<file path="src/rtl/winequality_red_feature_loader.sv">
// rtl/winequality_red_feature_loader.sv - serial feature loader and result port for the winequality_redtnn classifier
module winequality_red_feature_loader #(
    parameter int N      = 11,
    parameter int B      = 4,
    parameter int C      = 6,
    parameter int SETTLE = 1
) (
    input  logic                 clk,
    input  logic                 rst_n,
    input  logic                 feat_valid,
    output logic                 feat_ready,
    input  logic [B-1:0]         feat_data,
    input  logic                 feat_last,
    output logic [N*B-1:0]       inp,
    input  logic [$clog2(C)-1:0] klass,
    output logic                 res_valid,
    input  logic                 res_ready,
    output logic [$clog2(C)-1:0] res_klass,
    output logic                 res_bad,
    output logic                 frame_err,
    output logic [15:0]          sample_cnt
);

    localparam int CW  = $clog2(C);
    localparam int IW  = $clog2(N);
    localparam int SCW = (SETTLE < 2) ? 1 : $clog2(SETTLE + 1);

    localparam logic [IW-1:0]  IDX_LAST  = IW'(N - 1);
    localparam logic [CW:0]    C_LIMIT   = (CW + 1)'(C);
    localparam logic [CW-1:0]  C_MAX     = CW'(C - 1);
    localparam logic [SCW-1:0] SETTLE_LD = SCW'(SETTLE);
    localparam logic [SCW-1:0] SETTLE_END = SCW'(1);

    typedef enum logic [1:0] {
        S_LOAD   = 2'd0,
        S_SETTLE = 2'd1,
        S_OUT    = 2'd2
    } state_t;

    state_t         state;
    logic [IW-1:0]  idx;
    logic [SCW-1:0] settle_cnt;
    logic [15:0]    sample_cnt_q;
    logic           klass_bad;

    // Classifier codes at or above C are not legal classes; flag and clamp them.
    assign klass_bad  = ({1'b0, klass} >= C_LIMIT);

    // Beats are only taken while collecting a frame.
    assign feat_ready = (state == S_LOAD);
    assign sample_cnt = sample_cnt_q;

    // Frame collection, settle timing, result capture and handoff.
    always_ff @(posedge clk or negedge rst_n) begin
        if (!rst_n) begin
            state        <= S_LOAD;
            idx          <= '0;
            settle_cnt   <= '0;
            inp          <= '0;
            res_valid    <= 1'b0;
            res_klass    <= '0;
            res_bad      <= 1'b0;
            frame_err    <= 1'b0;
            sample_cnt_q <= '0;
        end else begin
            frame_err <= 1'b0;
            unique case (state)
                S_LOAD: begin
                    if (feat_valid) begin
                        // First beat drifts up to the MSB nibble as later beats arrive.
                        inp <= {inp[N*B-B-1:0], feat_data};
                        if (idx == IDX_LAST && feat_last) begin
                            state      <= S_SETTLE;
                            settle_cnt <= SETTLE_LD;
                            idx        <= '0;
                        end else if (idx == IDX_LAST || feat_last) begin
                            // Wrong length: drop the frame; the bad beat is consumed.
                            frame_err <= 1'b1;
                            idx       <= '0;
                        end else begin
                            idx <= idx + IW'(1);
                        end
                    end
                end
                S_SETTLE: begin
                    if (settle_cnt == SETTLE_END) begin
                        res_klass <= klass_bad ? C_MAX : klass;
                        res_bad   <= klass_bad;
                        res_valid <= 1'b1;
                        state     <= S_OUT;
                    end else begin
                        settle_cnt <= settle_cnt - SCW'(1);
                    end
                end
                S_OUT: begin
                    if (res_ready) begin
                        res_valid    <= 1'b0;
                        sample_cnt_q <= sample_cnt_q + 16'd1;
                        state        <= S_LOAD;
                    end
                end
                default: begin
                    state <= S_LOAD;
                end
            endcase
        end
    end

endmodule

</file>
<file path="config.mk">
export PLATFORM = asap7
export DESIGN_NAME = winequality_red_feature_loader
export DESIGN_NICKNAME = d
export VERILOG_FILES = /design/src/rtl/winequality_red_feature_loader.sv
export SDC_FILE = /design/constraint.sdc
export NUM_CORES = 1
export LEC_CHECK = 0
export ABC_AREA = 0
export CAP_MARGIN = 20
export CORE_UTILIZATION = 57
export CORNER = TC
export CTS_CLUSTER_DIAMETER = 40
export DETAILED_ROUTE_END_ITERATION = 10
export DONT_BUFFER_PORTS = 1
export GPL_TIMING_DRIVEN = 0
export PLACE_DENSITY = 0.78
export SLEW_MARGIN = 0
export SYNTH_ARGS = -nofsm -noshare
export SYNTH_HDL_FRONTEND = slang
export SYNTH_SLANG_ARGS = --single-unit
</file>
<file path="constraint.sdc">
# times in ps, capacitances in fF
create_clock -name clk -period 275 [get_ports clk]
set_clock_uncertainty 5 [all_clocks]
set_input_delay 13.75 -clock clk [delete_from_list [all_inputs] [get_ports clk]]
set_output_delay 13.75 -clock clk [all_outputs]
set_load 3 [all_outputs]
</file>
# Yosys cells after proc, flatten, opt, wreduce, memory -nomap -nowiden
# Cells that the tools add are included.
# word_totals
romBits,0
in_bits,12
register_bits,73
ram_bits,0
output_inout_bits,67
mem_count,0
latchBits,0
# classes
div,0
order_cmp,1
n_reduce_logical,11
eq_ne,7
addsub,3
n_shift,0
mul,0
mux,19
n_bitwise,0
# op_table
cell,count
"adder 16 x 1 -> 16 bit, second input constant",1
2-to-1 mux 1 bit,9
2-to-1 mux 2 bit,4
2-to-1 mux 4 bit,2
"!= test 2 bit, second input constant",3
case mux 2 bit (3 select lines),1
AND reduction 2 bit,3
AND reduction 3 bit,2
"adder 4 x 1 -> 4 bit, second input constant",1
"equality test 4 bit, second input constant",1
case mux 1 bit (2 select lines),2
AND reduction 4 bit,1
nonzero test 2 bit,2
">= comparator 3 bit, second input constant",1
2-to-1 mux 3 bit,1
"equality test 2 x 1 -> 1 bit, second input constant",1
"equality test 2 bit, second input constant",1
zero test 2 bit,1
"!= test 2 x 1 -> 1 bit, second input constant",1
logical AND 1 bit,1
logical OR 1 bit,1
"subtractor 1 bit, second input constant",1

# Logic depth before layout (Yosys ltp)
# Gate-level depths: netlist (run 1).
# logic_depth
word_depth,6
ltp_mapped,6
depth_no_buf,5

# Least setup slack after synthesis (run 1)
# No wires, ideal clock.
# synth_path
path_type,register -> register
start,register state[0]
end,register sample_cnt_q[9] (netlist: sample_cnt[9])
required_time_ps,241.9
synth_period_minus_slack_ps,309.5
path_stages_with_launch,6
t_arrival_ps,276.5
setup_slack_ps,-34.5
path_cell_list,DFFASRHQNx1 INVx2 OR5x1 OR5x1 OR4x1 XNOR2x1
# synth_via
elab_chain_cells,2
# synth_rtl
element,line,text
from (decl),40,state_t state;
from (signal assigned),56,state <= S_LOAD;
from (signal assigned),73,state <= S_SETTLE;
from (signal assigned),90,state <= S_OUT;
equality test 2 bit,67,unique case (state)
AND reduction 2 bit (no source line),n/a,
to (signal assigned),98,sample_cnt_q <= sample_cnt_q + 16'd1;
to (decl),43,logic [15:0] sample_cnt_q;
# No other way between the ends.
# A chain may end at the register's enable or synchronous reset.

# Worst setup path in the final report (run 1)
# layout_path
start,register state[0]
end,register sample_cnt_q[14] (netlist: sample_cnt[14])
# The elaborated chain is that of the path after synthesis.

==> results.toml, run 1 <==
[drt]
wl_per_cell_um = 1.710
wirelength_m2_um = 283
dr.pass1.iters = 4
drtIter0Drc = 111
drc = 0
vias = 3226
via_per_inst = 6.075
routed-wl-m4_um = 125
detail-route-antenna-nets = 0
wl_um = 908
m3WireLength_um = 452

[cells_and_area]
final_common_cell = "INVx1"
fin_cells = 531
antenna_cells = 0
area_growth_pct = 22.03
nNetsFinal = 470
multiInputGateArea_um2 = 16.99
final_cell_mix = "INVx1 (74), DFFASRHQNx1 (73), TIEHIx1 (73)"
nFillCells = 428
postLayoutCoreUtil_pct = 70.40
drive_above_1_share_pct = 32.83
regArea_um2 = 27.67
fin_area_um2 = 59.68

[clock_tree]
cts_max_path_buffers = 2
h-tree-depth = 3
cts.clk_slew.worst_paths_ps = 37
cts.sinks = 73
cts_tree = "done"
clk_latency_ps = 64
cts_root_buf = "BUFx2"
numCtsBuffers = 9

[logic_synthesis]
async_flop_share_pct = 100.0
synth.avg_cell_area_um2 = 0.1491
synth_flop_cell = "DFFASRHQNx1"
yosys_warnings = 1
netlist_area_um2 = 48.90
synthCells = 328
ys_ff_latch = 73
synth.distinct_cells = 23
yosysSeqAreaShare_pct = 56.59

[global_routing]
grt-busiest-layer = "M3"
m3_usage_pct = 19.01
grt_use_m2_pct = 18.68
grt.overflow.total = 0
grt_usage_pct = 9.157
grt_max_degree = 74
grt_pass1_wl_um = 1459
grt_pass1_vias = 3062
grt_use_m4_pct = 4.165

[timing]
slew_headroom_pct = 68.04
worstMarginPinSlew_ps = 102.3
setup_viol = 9
fmax_mhz = 3410
hold_viol_final = 0
fin_crit_sh_pct = 106.6
layout_setup_ws_ps = -18.27
slew_violations = 0
period_needed_ps = 293.3
rsz0062_at_grt = "true"

[floorplanning]
core_area_um2 = 84.77
die_height_um = 11.26
io_pins = 79
die-area_um2 = 126.8
die_width_um = 11.26
rows = 34
start_util_pct = 57.69

[pwr]
power.combinational.fraction_pct = 35.2
vdd_drop_max_v = 0.005672
p_int_mw = 0.6772
power_density_nw_per_um2 = 18400
p_sw_share_pct = 38.34
p_clk_share_pct = 19.0
p_sw_mw = 0.4211
seqPwrFrac_pct = 45.8
power_leakage_nw = 40.46

[worst_setup_path]
critPathKind = "reg -> reg"
worst-path-max-fanout = 4
critPathLaunch = "state[0]"
cp_cell_sequence = "INVx2 > OR5x1 > OR4x1 > OR5x1 > XNOR2x2"
reg2reg_to = "sample_cnt[14]"
critPathCaptureType = "flop"
cp_top_family = "simple AND/OR/NAND/NOR gates"
arrival_ps = 336
rr_startpoint = "state[0]"
crit_top_cell = "OR5x1"
slowest_stage = "DFFASRHQNx1"
crit_buf_inv = 1
crit_required_ps = 318
r2r_slack_ps = -18
crit_path_start_kind = "flop"
max_stage_delay_ps = 70
reg2reg_depth = 5

[flow_run]
maxCapViolations = 0

[place]
place_area_um2 = 54.03
io_buffers = 0
gp_congestion = 0.5732
dp.cells = 468
pre_cts_ws_ps = -53.75
detailed_place_hpwl_um = 613.4

[run_status]
status = "finished, violations left"
violations = "setup timing"

[min_path]
holdCritPathClass = "in -> async"
==> state kept, by name, indices dropped and copies added, names as in the netlist <==
register,cells
res_klass,3
inp,44
frame_err,1
res_valid,1
settle_cnt,1
res_bad,1
sample_cnt,16
idx,4
state,2
==> how the worst max path moves through the flow <==
stage	slack (ps)	cells past startpoint	endpoint
CTS	-18	5	sample_cnt[8]
global placement	-51	5	sample_cnt[9]
global route	-24	5	sample_cnt[14]
finish	-18	5	sample_cnt[14]
detailed placement	-54	5	sample_cnt[9]
floorplan	-32	5	sample_cnt[9]
==> per-layer routing <==
metal / up-vias / part of all wire, %
M6: 0 / 0
M5: 0 / 5.1
M3: 211 / 50
M7: - / 0
M4: 58 / 14
M2: 1761 / 31
M1: 1196 / -
==> worst min-delay path, cell delays in order <==
cell and delay [ps]:
BUFx2 14, BUFx2 17, BUFx8 20, BUFx8 46
==> cell type report <==
type / instances / area share [%]
Buffer: 12 / 1.515
Clock buffer: 14 / 2.541
Clock inverter: 2 / 0.3176
Inverter: 75 / 5.522
Multi-Input combinational cell: 166 / 28.46
Sequential cell: 73 / 46.37
Tap cell: 68 / 3.323
Tie cell: 73 / 5.351
Timing Repair Buffer: 48 / 6.597
==> Yosys cell counts (all sizes together) (2+ instances only) <==
| cell type | number | area, µm² |
|---|---|---|
| AND3 | 6 | 0.5249 |
| OR4 | 8 | 0.8165 |
| DFFASRHQN | 73 | 27.67 |
| OAI21 | 3 | 0.3499 |
| NOR2 | 4 | 0.3499 |
| OA21 | 46 | 4.695 |
| OR2 | 2 | 0.1750 |
| OR5 | 6 | 0.6998 |
| AO21 | 11 | 0.9623 |
| XNOR2 | 15 | 2.435 |
| BUF | 13 | 1.021 |
| NAND2 | 43 | 3.762 |
| OR3 | 7 | 0.6124 |
| AND2 | 11 | 0.9623 |
| INV | 75 | 3.295 |
==> through the flow <==
| step | setup TNS, ps | total power, mW | hold WS, ps |
|---|---|---|---|
| 6_report | -71.71 | 1.098 | 3.239 |
| 5_1_grt | -140.2 | 1.136 | -0.6861 |
| 4_1_cts | -110.2 | 1.102 | 0.8972 |
| 3_3_place_gp | -276.7 | 0.8529 | -11.22 |
| 3_5_place_dp | -300.8 | 0.8593 | -10.98 |
| 2_1_floorplan | -133.6 | 0.8197 | -12.41 |
==> cells by family after synthesis <==
| group | after synthesis | share of synthesized area, % |
|---|---|---|
| compound gates | 62 | 12.82 |
| xor+xnor | 16 | 5.307 |
| simple gates | 88 | 16.37 |
| other cells | 1 | 0.08945 |
| buf+inv | 88 | 8.825 |
| flops | 73 | 56.59 |
==> power groups by stage <==
stage | Combinational [mW] | Sequential, mW | Clock (mW)
global placement | 0.349 | 0.504 | 0
global route | 0.406 | 0.509 | 0.221
detailed placement | 0.352 | 0.507 | 0
finish | 0.386 | 0.503 | 0.209
floorplan | 0.322 | 0.498 | 0
CTS | 0.388 | 0.503 | 0.211
==> timing repair <==
item,in CTS,in global routing
endpoints found under the hold margin,92,0
hold buffers,36,0
pin swaps,11,9
endpoints found under the setup margin,21,22
setup buffers,9,3
Power figures use the tool's default switching activity.
==> run 2, diff against run 1 <==
Settings changed: HOLD_SLACK_MARGIN set to 12.0.
==> run 2 against run 1 <==
  * Largest cell class unchanged
  * Critical path type unchanged
  * First-iteration DRC count shrank 28%
  * Largest power group unchanged
  * Sequential cell count is the same
  * Non-clock buffer count grew 16
  * Sequential share of layout area decreased by 0.99 points
  * Via count up 4.7%
  * Register-to-register slack improved by 2 ps
  * Combinational power is 4% higher
  * Design area is 2.2% higher
  * The run still ends with setup timing unresolved
  * Critical path depth did not move
==> results.toml, run 2 (synthesized netlist as in run 1, its figures left out) <==
[clock_tree]
cts.sinks = 73
cts_max_path_buffers = 2
numCtsBuffers = 9
cts_root_buf = "BUFx2"
clk_latency_ps = 64
cts_tree = "done"
h-tree-depth = 3
cts.clk_slew.worst_paths_ps = 35

[floorplanning]
rows = 34
die_height_um = 11.26
io_pins = 79
core_area_um2 = 84.77
die-area_um2 = 126.8
die_width_um = 11.26
start_util_pct = 57.69

[drt]
dr.pass1.iters = 3
drtIter0Drc = 80
wl_um = 959
detail-route-antenna-nets = 0
routed-wl-m4_um = 140
top_layer = "M5"
via_per_inst = 6.174
vias = 3377
wirelength_m2_um = 289
m3WireLength_um = 480
drc = 0
wl_per_cell_um = 1.753

[cells_and_area]
fin_cells = 547
postLayoutCoreUtil_pct = 71.93
largest_reg_flops = 44
final_cell_mix = "INVx1 (74), DFFASRHQNx1 (73), TIEHIx1 (73)"
nNetsFinal = 486
final_common_cell = "INVx1"
nFillCells = 418
area_growth_pct = 24.69
regMostFlops = "inp"
drive_above_1_share_pct = 35.07
antenna_cells = 0

[place]
gp_congestion = 0.5732
detailed_place_hpwl_um = 613.4
dp.cells = 468
io_buffers = 0

[timing]
fmax_mhz = 3438
rsz0062_at_grt = "true"
hold_viol_final = 0
worstMarginPinSlew_ps = 122.5
period_needed_ps = 290.9
fin_crit_sh_pct = 105.8
layout_setup_ws_ps = -15.86
setup_viol = 8
slew_headroom_pct = 61.73
slew_violations = 0

[pwr]
vdd_drop_max_v = 0.005685
finalPower_mw = 1.112
power_leakage_nw = 42.12
power_density_nw_per_um2 = 18230

[global_routing]
grt_max_degree = 74
grt_pass1_vias = 3134
grt_pass1_wl_um = 1531
grt.overflow.total = 0
grt_usage_pct = 9.581

[worst_setup_path]
critPathCaptureType = "flop"
crit_path_start_kind = "flop"
arrival_ps = 333
worst-path-max-fanout = 4
critPathKind = "reg -> reg"
crit_required_ps = 317

[run_status]
violations = "setup timing"
status = "finished, violations left"

[min_path]
holdCritPathClass = "in -> async"

[flow_run]
maxCapViolations = 0
## run 2: cell types whose count changed in the layout (fill, tap and decap cells not counted)
cell    change
BUFx2      +11
BUFx3       +4
BUFx6f      +1
## run 2: through the flow
stage                     worst slack (ps)  cell area [µm²]  hold WS [ps]  setup TNS, ps
after global placement              -50.93            54.03        -11.22         -276.7
after global routing                -20.18            60.97         15.08         -117.6
final                               -15.86            60.97         17.00         -53.45
after CTS                           -17.70            60.43         12.41         -110.2
after floorplan                     -32.49            52.05        -12.41         -133.6
after detailed placement            -53.75            54.03        -10.98         -300.8
## run 2: worst paths after layout
kind / slack, ps / depth (start not counted) / from / end
min: 17 / 5 / rst_n / res_klass[0]
min in group clk: 22 / 5 / res_ready / sample_cnt[0]
max in group asynchronous: 200 / 5 / rst_n / inp[35]
min reg2reg: 57 / 2 / inp[15] / inp[19]
max: -16 / 5 / state[0] / sample_cnt[14]
max reg2reg: -16 / 5 / state[0] / sample_cnt[14]
## run 2: timing repair
action,4_1_cts,5_1_grt
hold buffers,48,1
setup endpoints to repair,21,22
setup buffers,9,6
hold endpoints to repair,95,23
pin swaps,11,9
## run 2: final cells by class
cell class | instances | area [µm²] | area share [%]
plain buffers | 12 | 0.9769 | 1.602
clock buffers | 14 | 1.516 | 2.487
clock inverters | 2 | 0.1895 | 0.3109
inverters | 75 | 3.295 | 5.404
multi-input cells | 166 | 16.99 | 27.86
flip-flops and latches | 73 | 27.67 | 45.38
well taps | 68 | 1.983 | 3.252
tie cells | 73 | 3.193 | 5.237
repair buffers | 64 | 5.161 | 8.465
## run 2: report_power, final
| group | switching, mW | total [mW] | internal, mW |
|---|---|---|---|
| Sequential | 0.0736 | 0.504 | 0.430 |
| Combinational | 0.242 | 0.400 | 0.158 |
| Clock | 0.111 | 0.208 | 0.0979 |
## run 2: per-layer routing
layer  vias to the layer above  global-route usage (%)
M1                        1228                       -
M2                        1816                   19.27
M3                         273                   20.02
M4                          60                   4.327
M5                           0                   3.485
M6                           0                       0
M7                           -                       0
## run 2: critical path, cell delays in order, from the launching register on
cell and delay [ps]:
DFFASRHQNx1 70, INVx2 13, OR5x1 54, OR4x1 50, OR5x1 51, XNOR2x2 30
